## src/rtl/led_sched_pkg.sv

```systemverilog
// led_sched_pkg: shared definitions for the LED scheduler slice.
//   - mode encodings held in ctrl[1:0]
//   - LED-region address offsets
//   - pattern values loaded when a mode is selected
//   - engine FSM state type
package led_sched_pkg;

  typedef enum logic [1:0] {
    MODE_OFF     = 2'b00,
    MODE_BLINK   = 2'b01,
    MODE_MARQUEE = 2'b10,
    MODE_COUNTER = 2'b11
  } mode_e;

  localparam logic [1:0] ADDR_LO   = 2'b00;
  localparam logic [1:0] ADDR_CTRL = 2'b01;
  localparam logic [1:0] ADDR_HI   = 2'b10;

  localparam logic [23:0] INIT_BLINK   = 24'h000000;
  localparam logic [23:0] INIT_MARQUEE = 24'h800000;
  localparam logic [23:0] INIT_COUNTER = 24'h000000;

  typedef enum logic [1:0] {
    StIdle = 2'b00,
    StWrLo = 2'b01,
    StWrHi = 2'b10
  } state_e;

endpackage

```

## src/rtl/led_prescaler.sv

```systemverilog
// led_prescaler: free-running tick generator for the pattern engine.
// Counts 0..(DIV<<p)-1 and pulses tick for one cycle on the terminal count.
// Ports:
//   clk, rst   clock, asynchronous active-high reset
//   clear      synchronous restart from 0 (control write)
//   p          period select, interval = DIV << p cycles
//   tick       one-cycle pulse on terminal count
module led_prescaler
  import led_sched_pkg::*;
#(
  parameter int unsigned DIV   = 5_000_000,
  parameter int unsigned PRE_W = 27
) (
  input  logic       clk,
  input  logic       rst,
  input  logic       clear,
  input  logic [1:0] p,
  output logic       tick
);

  logic [PRE_W-1:0] cnt_q;
  logic [PRE_W-1:0] term;

  always_comb begin
    term = PRE_W'((DIV << p) - 32'd1);
    tick = (cnt_q == term);
  end

  always_ff @(posedge clk or posedge rst) begin
    if (rst) begin
      cnt_q <= '0;
    end else if (clear || tick) begin
      cnt_q <= '0;
    end else begin
      cnt_q <= cnt_q + 1'b1;
    end
  end

endmodule

```

## src/rtl/led_scheduler.sv

```systemverilog
// led_scheduler: shares the LED register write port between CPU IO stores and
// an autonomous pattern engine (blink, marquee, counter).
// Ports:
//   clk, rst      clock, asynchronous active-high reset
//   cpu_iowrite   CPU IO write strobe
//   cpu_ledsel    LED region selected by the IO decoder
//   cpu_addr      00 = LED[15:0], 01 = control, 10 = LED[23:16], 11 = unused
//   cpu_wdata     CPU store data (ctrl uses [5:0])
//   ledwrite/led  write strobe and select to the LED register
//   ledaddr       00 or 10 only
//   ledwdata      data to the LED register
//   eng_busy      engine FSM not idle
//   overrun       sticky, a tick was dropped while busy
// Build option: define LED_SCHED_COUNTER_EN to enable COUNTER mode; otherwise
// mode 11 behaves as OFF and no incrementer is built.
module led_scheduler
  import led_sched_pkg::*;
#(
  parameter int unsigned DIV   = 5_000_000,
  parameter int unsigned PRE_W = 27
) (
  input  logic        clk,
  input  logic        rst,
  input  logic        cpu_iowrite,
  input  logic        cpu_ledsel,
  input  logic [1:0]  cpu_addr,
  input  logic [15:0] cpu_wdata,
  output logic        ledwrite,
  output logic        led,
  output logic [1:0]  ledaddr,
  output logic [15:0] ledwdata,
  output logic        eng_busy,
  output logic        overrun
);

  logic [5:0]  ctrl_q;
  logic [23:0] pat_q, pat_d, pat_next, pat_init;
  state_e      state_q, state_d;
  logic        overrun_q, overrun_d;

  logic        cpu_sel, ctrl_wr, cpu_led_wr;
  logic        tick, run;
  mode_e       mode, new_mode;
  logic        eng_wr;
  logic [1:0]  eng_addr;
  logic [15:0] eng_data;

  assign cpu_sel    = cpu_iowrite & cpu_ledsel;
  assign ctrl_wr    = cpu_sel & (cpu_addr == ADDR_CTRL);
  assign cpu_led_wr = cpu_sel & ((cpu_addr == ADDR_LO) | (cpu_addr == ADDR_HI));
  assign mode       = mode_e'(ctrl_q[1:0]);
  assign new_mode   = mode_e'(cpu_wdata[1:0]);

  led_prescaler #(
    .DIV   (DIV),
    .PRE_W (PRE_W)
  ) u_prescaler (
    .clk   (clk),
    .rst   (rst),
    .clear (ctrl_wr),
    .p     (ctrl_q[5:4]),
    .tick  (tick)
  );

  // Modes that actually drive the engine.
  always_comb begin
`ifdef LED_SCHED_COUNTER_EN
    run = (mode != MODE_OFF);
`else
    run = (mode == MODE_BLINK) || (mode == MODE_MARQUEE);
`endif
  end

  always_comb begin
    pat_next = pat_q;
    case (mode)
      MODE_BLINK:   pat_next = ~pat_q;
      MODE_MARQUEE: pat_next = {pat_q[22:0], pat_q[23]};
`ifdef LED_SCHED_COUNTER_EN
      MODE_COUNTER: pat_next = pat_q + 24'd1;
`endif
      default:      pat_next = pat_q;
    endcase
  end

  // Pattern loaded by a control write; OFF (and disabled COUNTER) keep pat.
  always_comb begin
    pat_init = pat_q;
    case (new_mode)
      MODE_BLINK:   pat_init = INIT_BLINK;
      MODE_MARQUEE: pat_init = INIT_MARQUEE;
`ifdef LED_SCHED_COUNTER_EN
      MODE_COUNTER: pat_init = INIT_COUNTER;
`endif
      default:      pat_init = pat_q;
    endcase
  end

  always_comb begin
    state_d   = state_q;
    pat_d     = pat_q;
    overrun_d = overrun_q;
    eng_wr    = 1'b0;
    eng_addr  = ADDR_LO;
    eng_data  = '0;
    case (state_q)
      StIdle: begin
        if (run && tick) begin
          pat_d   = pat_next;
          state_d = StWrLo;
        end
      end
      StWrLo: begin
        eng_addr = ADDR_LO;
        eng_data = pat_q[15:0];
        if (!cpu_led_wr) begin
          eng_wr  = 1'b1;
          state_d = StWrHi;
        end
      end
      StWrHi: begin
        eng_addr = ADDR_HI;
        eng_data = {8'h00, pat_q[23:16]};
        if (!cpu_led_wr) begin
          eng_wr  = 1'b1;
          state_d = StIdle;
        end
      end
      default: state_d = StIdle;
    endcase
    if (tick && (state_q != StIdle)) begin
      overrun_d = 1'b1;
    end
    // Control write outranks everything the engine would do this cycle.
    if (ctrl_wr) begin
      state_d   = StIdle;
      pat_d     = pat_init;
      overrun_d = 1'b0;
      eng_wr    = 1'b0;
    end
  end

  always_ff @(posedge clk or posedge rst) begin
    if (rst) begin
      ctrl_q    <= '0;
      pat_q     <= '0;
      state_q   <= StIdle;
      overrun_q <= 1'b0;
    end else begin
      if (ctrl_wr) begin
        ctrl_q <= cpu_wdata[5:0];
      end
      pat_q     <= pat_d;
      state_q   <= state_d;
      overrun_q <= overrun_d;
    end
  end

  // Outputs are forced low while rst is held so no strobe escapes mid-reset.
  always_comb begin
    ledwrite = 1'b0;
    led      = 1'b0;
    ledaddr  = '0;
    ledwdata = '0;
    if (!rst) begin
      if (cpu_led_wr) begin
        ledwrite = 1'b1;
        led      = 1'b1;
        ledaddr  = cpu_addr;
        ledwdata = cpu_wdata;
      end else if (eng_wr) begin
        ledwrite = 1'b1;
        led      = 1'b1;
        ledaddr  = eng_addr;
        ledwdata = eng_data;
      end
    end
  end

  assign eng_busy = (state_q != StIdle);
  assign overrun  = overrun_q;

endmodule

```

## config.mk

```make
export PLATFORM = ihp-sg13g2
export DESIGN_NAME = led_scheduler
export DESIGN_NICKNAME = d
export VERILOG_FILES = /design/src/rtl/led_sched_pkg.sv /design/src/rtl/led_prescaler.sv /design/src/rtl/led_scheduler.sv
export SDC_FILE = /design/constraint.sdc
export NUM_CORES = 1
export LEC_CHECK = 0
export BUFFER_PORTS_ARGS = -buffer_cell sg13g2_buf_2
export CELL_PAD_IN_SITES_DETAIL_PLACEMENT = 0
export CELL_PAD_IN_SITES_GLOBAL_PLACEMENT = 1
export CORE_ASPECT_RATIO = 1.2
export CORE_MARGIN = 35
export CORE_UTILIZATION = 35
export DETAILED_ROUTE_END_ITERATION = 12
export GPL_TIMING_DRIVEN = 0
export MAX_ROUTING_LAYER = Metal4
export PLACE_DENSITY_LB_ADDON = 0.1
export REMOVE_ABC_BUFFERS = 1
export SYNTH_ARGS = -nofsm -noshare
export SYNTH_HDL_FRONTEND = slang
export SYNTH_SLANG_ARGS = --single-unit
```

## constraint.sdc

```tcl
create_clock -name clk -period 2.36 [get_ports clk]
set_clock_uncertainty 0.2 [all_clocks]
set_input_delay 0.59 -clock clk [delete_from_list [all_inputs] [get_ports clk]]
set_output_delay 0.59 -clock clk [all_outputs]
set_load 0.03 [all_outputs]
```

==> results_dict.tcl, run 1 <==
set metrics [dict create \
    status "finished, violations left" \
    violations "fanout limit" \
    antenna_cells 0 \
    max_freq_ghz 0.431 \
    drv_slew 0 \
    tap_cells 0 \
    design.portCount 44 \
    drc_errors 0 \
    layout_commonest_cell "buf_1" \
    ant_nets 0 \
    dr.pass1.iters 5 \
    fp.coreArea_um2 18700 \
    die_h_um 223 \
    worstMarginPinSlew_ns 0.282 \
    critPathCaptureType "output pin" \
    relSlewSlack_pct 88.8 \
    rows 39 \
    yosysUniqueCellTypes 33 \
    fill_cells 1173 \
    netlist_top_cells_area "dfrbpq_1 42%, nor2_1 5.9%, nand3_1 4.9%" \
    postSynthAreaPerCell_um2 15.0 \
    multiInputGateArea_um2 3470 \
    rsz0062_at_grt "yes" \
    path_cells "buf_8, nand2_2, nor2_2, buf_8, nor4_2, buf_2, buf_8, a22oi_1, a21oi_2, buf_4" \
    clk_pin_slew_worst_paths_ns 0.03 \
    setup_viol 0 \
    yosysWarnings 1 \
    final_core_util_pct 43.9 \
    grt_overflow 0 \
    cts_root_buf "buf_8" \
    worstPathRequired_ns 1.57 \
    fin_hold_ws_ns 0.112 \
    peakVddDrop_uv 4790 \
    area.growth.synth_to_final_pct 20.5 \
    dieArea_um2 43900 \
    routed_wirelength_mm 17.2 \
    syn_area_um2 6800 \
    routed.top_layer "Metal4" \
    io_buffers 42 \
    grt_pass1_wl_mm 25.8 \
    cts_tree "built" \
    cellPowerDensity_nw_per_um2 409 \
    nets 564 \
    p_leak_nw 699 \
    cts_sinks 58 \
    tns_ns 0 \
    synth_cells 454 \
    via_per_inst 6.66 \
    arrival_ns 1.53 \
    dr_wl_metal3_mm 7.13 \
    fanout_violations 1 \
    initial_core_util_pct 36.4 \
    crit_fanout 8 \
    wl_metal4_um 857 \
    seq_area_frac_synth_pct 41.8 \
    fin_total_pwr_mw 3.35 \
    final_hold_viol_count 0 \
    antenna_found_initial 0 \
    criticalPathCategory "in2out" \
    ys_seq_elements 58 \
    startpoint_type "input port" \
    yosysTopAreaCell "dfrbpq_1" \
    grt_pass1_vias 3607 \
    die_w_um 197 \
    regArea_um2 2840 \
    routedWlPerCell_um 31.4 \
    fin_crit_ns 2.32 \
    synth_top_area_share_pct 41.8 \
    drive_gt1_share_pct 15.2 \
    drv_cap 0 \
    hp-class "reg2reg" \
    wl_metal2_mm 9.16 \
    cts-buffers-inserted 17 \
    cpPeakStageDelay_ns 0.15 \
    finalCritPeriodShare_pct 98.3 \
    grt_usage_pct 7.26 \
    globalplace.congestion 0.614 \
    vias 3638 \
    crit_slowest_cell "nor4_2" \
    htreeDepth 4 \
    grt_start_max_net_pins 17 \
    hpwl_mm 12.9 \
    final_cell_mix "60 x buf_1, 58 x dfrbpq_1, 54 x nor2_1" \
    crit_top_cell "buf_8" \
    clock_latency_ns 0.29 \
    clockBufferDepth 2 \
    first_iter_violations 193 \
]
-- final timing paths --
path / from / to / slack (ns) / cells after the start
max in group asynchronous: rst / u_prescaler.cnt_q[17] / 0.56 / 7
max reg2reg: ctrl_q[4] / pat_q[3] / 0.17 / 12
min in group asynchronous: rst / u_prescaler.cnt_q[7] / 1.04 / 6
max: cpu_ledsel / ledwdata[5] / 0.04 / 10
min: state_q[1] / state_q[0] / 0.11 / 1
min reg2reg: state_q[1] / state_q[0] / 0.11 / 1
-- routing by layer --
layer / track usage, % / up-vias
Metal5: - / -
Metal4: 0.160 / 0
Metal3: 7.94 / 108
Metal2: 13.5 / 1698
Metal1: - / 1832
-- final cells by class --
cell class	instances	share of cell area (%)
clock buffer	17	9.15
clock inverter	6	0.399
inverter	12	0.819
multi-input combinational	338	42.3
sequential	58	34.7
tie	1	0.0886
timing repair buffer	114	12.6
-- where the power goes --
group	internal, mW	switching (mW)
clock	1.02	0.398
combinational	0.145	0.186
sequential	1.52	0.0853
total	2.68	0.669
-- stage by stage --
step / std cells / instance area (um^2) / setup WS (ns)
floorplan: 409 / 6360 / -0.551
global placement: 451 / 6740 / -1.64
detailed placement: 513 / 7190 / -0.608
CTS: 549 / 8210 / -0.0321
global route: 546 / 8190 / -0.0262
finish: 546 / 8190 / 0.0395
-- registers in the layout (all words and copies together) (netlist names) --
name and count:
u_prescaler.cnt_q 27, ctrl_q 4, state_q 2, overrun 1
pat_q 24
-- what timing repair did --
item	CTS	global route
pin swaps	8	5
hold buffers	0	0
setup endpoints to repair	19	32
setup buffers	13	1
resized for setup	23	12
-- Yosys cell counts --
cell type,number
or3_1,2
nor2b_1,4
or4_1,14
buf_8,2
xnor2_1,14
buf_2,8
buf_1,26
nand3b_1,2
nor2_1,55
or2_1,7
nand2b_1,5
nand2_1,27
and3_1,2
mux2_1,3
and4_1,2
dfrbpq_1,58
xor2_1,15
inv_1,12
tielo,1
nor4_2,2
o21ai_1,24
nor4_1,4
a21oi_1,15
nor3_2,2
and2_1,7
buf_4,9
nand4_1,30
a21oi_2,1
a22oi_1,20
nor3_1,18
nor2_2,2
nand3_1,37
a21o_1,24
-- cells by family (layout without fill, tap and decap cells) --
kind of cell | count (synthesis) | after routing | synth area share (%)
and+or+nand+nor | 222 | 222 | 30.6
AOI/OAI and AO/OA | 84 | 84 | 13.1
DFF | 58 | 58 | 41.8
buffers and inverters | 57 | 149 | 7.42
xor gates and xnor gates | 29 | 29 | 6.19
muxes | 3 | 3 | 0.801
other | 1 | 1 | 0.107
-- worst max-delay path: cells and delay by family --
kind | cells | cell delay, ns
and+or+nand+nor | 3 | 0.24
buffers and inverters | 5 | 0.50
AOI/OAI and AO/OA | 2 | 0.19
No activity file was read; power rests on OpenSTA's default activity.
==> run 2: changes to the inputs <==
--- a/config.mk
+++ b/config.mk
@@ -12,7 +12,6 @@
 export CORE_MARGIN = 35
 export CORE_UTILIZATION = 35
 export DETAILED_ROUTE_END_ITERATION = 12
-export GPL_TIMING_DRIVEN = 0
 export MAX_ROUTING_LAYER = Metal4
 export PLACE_DENSITY_LB_ADDON = 0.1
 export REMOVE_ABC_BUFFERS = 1
==> run 2 against run 1 <==
Against the previous run: the run still ends with fanout limit unresolved; wire length fell by 10%; die area did not move; register-to-register slack improved by 0.16 ns; hold slack got worse by 0.0040 ns.
==> results_dict.tcl, run 2 (same netlist as run 1, synthesis figures left out) <==
set metrics [dict create \
    drc_errors 0 \
    rsz0062_at_grt "no" \
    vias 3525 \
    dp_slack_ns -0.0244 \
    area.growth.synth_to_final_pct 18.5 \
    critPathBufInv 6 \
    grt_overflow 0 \
    initial_core_util_pct 36.4 \
    worstMarginPinSlew_ns 0.358 \
    rr_startpoint "ctrl_q[4]" \
    critPathCaptureType "output pin" \
    hp-class "reg2reg" \
    hpwl_mm 11.8 \
    cts_hold_buffers 0 \
    routedWlPerCell_um 28.7 \
    cellPowerDensity_nw_per_um2 412 \
    crit_slowest_cell "nor4_2" \
    grt_usage_pct 6.65 \
    worstPathRequired_ns 1.57 \
    layout_top_registers "u_prescaler.cnt_q x27, pat_q x24, ctrl_q x4" \
    place_inst 511 \
    cts_root_buf "buf_8" \
    crit_fanout 8 \
    critPathTopFamily "buffers and inverters" \
    layout_commonest_cell "dfrbpq_1" \
    regMostFlops "u_prescaler.cnt_q" \
    stdcell_count 536 \
    nets 554 \
    dieArea_um2 43900 \
    antenna_cells 0 \
    hold_path_startpoint "state_q[1]" \
    design.portCount 44 \
    peakVddDrop_uv 8440 \
    grt_pass1_vias 3552 \
    critPathLaunch "cpu_addr[0]" \
    fin_crit_ns 2.30 \
    antenna_found_initial 0 \
    ant_nets 0 \
    cpPeakStageDelay_ns 0.15 \
    path_cells "buf_2, inv_1, nor3_2, nor4_2, buf_2, buf_8, buf_2, a22oi_1, nor2_1, buf_2" \
    status "finished, violations left" \
    grt_start_max_net_pins 17 \
    relSlewSlack_pct 85.7 \
    fin_ws_ns 0.0643 \
    via_per_inst 6.58 \
    cts-buffers-inserted 17 \
    fanout_violations 1 \
    io_buffers 42 \
    final_core_util_pct 43.1 \
    fp.coreArea_um2 18700 \
    setup_viol 0 \
    die_w_um 197 \
    max_freq_ghz 0.436 \
    finalCritPeriodShare_pct 97.3 \
    clock_latency_ns 0.30 \
    globalplace.congestion 0.618 \
    final_cell_mix "58 x dfrbpq_1, 54 x nor2_1, 53 x buf_2" \
    htreeDepth 4 \
    dr_wl_metal3_mm 6.49 \
    tap_cells 0 \
    violations "fanout limit" \
    wl_metal4_um 429 \
    rows 39 \
    crit_top_cell "buf_2" \
    largest_register_ffs 27 \
    criticalPathCategory "in2out" \
    cts_sinks 58 \
    final_hold_viol_count 0 \
    routed_wirelength_mm 15.4 \
    drv_cap 0 \
    dr.pass1.iters 5 \
    arrival_ns 1.51 \
    startpoint_type "input port" \
    drive_gt1_share_pct 15.7 \
    clockBufferDepth 2 \
    wl_metal2_mm 8.46 \
    grt_pass1_wl_mm 23.9 \
    cts_tree "built" \
    die_h_um 223 \
    p_leak_nw 709 \
    drv_slew 0 \
    clk_pin_slew_worst_paths_ns 0.03 \
    first_iter_violations 167 \
    fill_cells 1158 \
]
## run 2: cell types whose count changed in the layout (fill, tap and decap cells not counted)
cell and delta:
a21oi_2 -1, inv_1 +1, a21oi_1 +1, buf_8 -4, inv_2 -1, buf_4 -1
buf_2 +8, buf_1 -13
## run 2: worst paths after layout
| check | to | depth (start not counted) | slack, ns |
|---|---|---|---|
| setup / recovery | ledwdata[14] | 10 | 0.06 |
| hold / removal | state_q[0] | 1 | 0.11 |
| setup reg to reg | pat_q[4] | 11 | 0.33 |
| hold reg to reg | state_q[0] | 1 | 0.11 |
| max in group asynchronous | pat_q[20] | 5 | 0.85 |
| min in group asynchronous | pat_q[15] | 3 | 0.68 |
## run 2: what timing repair did
action / in CTS / in global routing
endpoints found under the setup margin: 8 / 15
setup buffers: 0 / 2
resized for setup: 1 / 6
pin swaps: 0 / 4
## run 2: area by class of cell
cell class,count,area (um^2),area share [%]
clock buffers,17,749,9.30
inverters,12,65.3,0.811
multi-input cells,338,3460,43.0
flip-flops and latches,58,2840,35.3
tie cells,1,7.26,0.0901
repair buffers,104,898,11.2
clock inverters,6,32.7,0.405
## run 2: routing by layer
layer   share of wire (%)  vias to the layer above  global-route usage, %
Metal1                  -                     1818                      -
Metal2                 55                     1619                   12.5
Metal3                 42                       88                   7.27
Metal4                2.8                        0                      0
Metal5                  0                        -                      -
## run 2: where the power goes
group / internal (mW) / switching [mW]
clock network: 1.02 / 0.390
registers: 1.52 / 0.0898
logic: 0.137 / 0.167
total: 2.67 / 0.646
## run 2: stage by stage
| step | total power, mW | setup TNS, ns | hold WS, ns | instance area [um^2] |
|---|---|---|---|---|
| 4_1_cts | 3.34 | 0 | 0.115 | 8010 |
| 3_5_place_dp | 1.92 | -0.0712 | 0.0982 | 7230 |
| 3_3_place_gp | 1.91 | 0 | 0.0972 | 7230 |
| 5_1_grt | 3.44 | 0 | 0.130 | 8050 |
| 2_1_floorplan | 1.80 | -15.42 | 0.0673 | 6360 |
| 6_report | 3.32 | 0 | 0.108 | 8050 |
==> run 3: changes to the inputs <==
--- a/config.mk
+++ b/config.mk
@@ -11,6 +11,7 @@
 export CORE_ASPECT_RATIO = 1.2
 export CORE_MARGIN = 35
 export CORE_UTILIZATION = 35
+export CTS_BUF_LIST = sg13g2_buf_4
 export DETAILED_ROUTE_END_ITERATION = 12
 export MAX_ROUTING_LAYER = Metal4
 export PLACE_DENSITY_LB_ADDON = 0.1
==> run 3 against run 2 <==
Against the previous run: the run still ends with fanout limit unresolved; combinational power is essentially flat; sequential share of layout area rose by 2.3 points; non-clock buffer count unchanged; hold slack lost 0.0052 ns; largest cell class unchanged; largest power group unchanged.
==> results_dict.tcl, run 3 (same netlist as run 1, synthesis figures left out) <==
set metrics [dict create \
    fp.coreArea_um2 18700 \
    rows 39 \
    regMostFlops "u_prescaler.cnt_q" \
    whs_path_depth 1 \
    first_iter_violations 167 \
    antenna_cells 0 \
    drv_cap 0 \
    grt_pass1_wl_mm 23.7 \
    dr.pass1.iters 4 \
    largest_register_ffs 27 \
    fill_cells 1198 \
    final_cell_mix "58 x dfrbpq_1, 54 x nor2_1, 53 x buf_2" \
    postPlaceCellArea_um2 7230 \
    cts_sinks 58 \
    relSlewSlack_pct 85.3 \
    die_h_um 223 \
    r2r_cells 10 \
    clock_latency_ns 0.29 \
    power.share.switching_pct 21.2 \
    fanout_violations 1 \
    layout_top_registers "u_prescaler.cnt_q x27, pat_q x24, ctrl_q x4" \
    final_hold_viol_count 0 \
    layout_commonest_cell "dfrbpq_1" \
    switching_power_mw 0.515 \
    antenna_found_initial 0 \
    drc_errors 0 \
    globalplace.congestion 0.618 \
    routedWlPerCell_um 28.4 \
    grt_start_max_net_pins 17 \
    finalCritPeriodShare_pct 96.6 \
    hp-class "reg2reg" \
    grt_usage_pct 6.56 \
    cts-buffers-inserted 17 \
    status "finished, violations left" \
    cts_root_buf "buf_4" \
    drv_slew 0 \
    initial_core_util_pct 36.4 \
    clockPowerShare_pct 21.6 \
    dp_slack_ns -0.0244 \
    via_per_inst 6.52 \
    crit_fanout 8 \
    p_comb_share_pct 12.5 \
    fin_crit_ns 2.28 \
    criticalPathCategory "in2out" \
    fin_ws_ns 0.0807 \
    tap_cells 0 \
    cellPowerDensity_nw_per_um2 322 \
    area.growth.synth_to_final_pct 11.1 \
    p_seq_share_pct 65.8 \
    peakVddDrop_uv 4910 \
    routed_wirelength_mm 15.2 \
    wl_metal4_um 478 \
    worstMarginPinSlew_ns 0.368 \
    drive_gt1_share_pct 15.7 \
    setup_viol 0 \
    design.portCount 44 \
    nets 554 \
    hpwl_mm 11.8 \
    critPathCaptureType "output pin" \
    clk_pin_slew_worst_paths_ns 0.04 \
    vias 3494 \
    clockBufferDepth 2 \
    fin_area_um2 7550 \
    grt_pass1_vias 3559 \
    intPower_mw 1.92 \
    worstPathRequired_ns 1.57 \
    die_w_um 197 \
    max_freq_ghz 0.439 \
    startpoint_type "input port" \
    cts_tree "built" \
    ant_nets 0 \
    dr_wl_metal3_mm 6.46 \
    dieArea_um2 43900 \
    rsz0062_at_grt "no" \
    grt_overflow 0 \
    htreeDepth 4 \
    tns_ns 0 \
    p_leak_nw 723 \
    violations "fanout limit" \
    wl_metal2_mm 8.27 \
    io_buffers 42 \
    arrival_ns 1.49 \
]
==> run 3: through the flow <==
stage | cells | power [mW] | util [%] | hold WS (ns)
floorplan | 409 | 1.80 | - | 0.0673
global placement | 511 | 1.91 | 38.7 | 0.0972
detailed placement | 511 | 1.92 | 38.7 | 0.0982
CTS | 534 | 2.45 | 40.2 | 0.111
global route | 536 | 2.55 | 40.4 | 0.126
finish | 536 | 2.43 | 40.4 | 0.103
==> run 3: worst max-delay path: stages <==
cell and delay, ns:
buf_2 0.06, nand2_2 0.05, nor2_2 0.06, buf_2 0.10, nor4_2 0.18, buf_8 0.14
a22oi_1 0.08, a21oi_1 0.10, buf_4 0.13
==> run 3: what timing repair did <==
action                                  CTS  global route
pin swaps                                 0             4
endpoints found under the hold margin     0             0
hold buffers                              0             0
setup buffers                             0             2
gates resized for setup                   1             6
endpoints found under the setup margin    8            15
==> run 3: cell type report <==
class / instances / area [um^2] / share of cell area [%]
tie: 1 / 7.26 / 0.0961
timing repair buffer: 104 / 898 / 11.9
clock buffer: 17 / 247 / 3.27
sequential: 58 / 2840 / 37.6
clock inverter: 6 / 32.7 / 0.432
inverter: 12 / 65.3 / 0.865
multi-input combinational: 338 / 3460 / 45.8
==> run 3: power groups by stage <==
stage	clock (mW)	combinational (mW)	sequential [mW]
floorplan	0	0.201	1.60
global placement	0	0.299	1.61
detailed placement	0	0.303	1.62
CTS	0.545	0.307	1.60
global route	0.592	0.341	1.62
finish	0.527	0.305	1.60
==> run 3: routing by layer <==
metal   part of all wire, %  vias to the layer above  GRT usage [%]
Metal5                    0                        -              -
Metal3                   42                       76           7.26
Metal1                    -                     1818              -
Metal4                  3.1                        0              0
Metal2                   54                     1600           12.2
==> run 3: worst paths after layout <==
| path | from | end | slack [ns] |
|---|---|---|---|
| worst max-delay path | cpu_ledsel | ledwdata[6] | 0.08 |
| worst min-delay path | state_q[1] | state_q[0] | 0.10 |
| worst max register to register | ctrl_q[5] | pat_q[4] | 0.31 |
| worst min register to register | state_q[1] | state_q[0] | 0.10 |
| max in group asynchronous | rst | u_prescaler.cnt_q[5] | 0.83 |
| min in group asynchronous | rst | pat_q[15] | 0.68 |
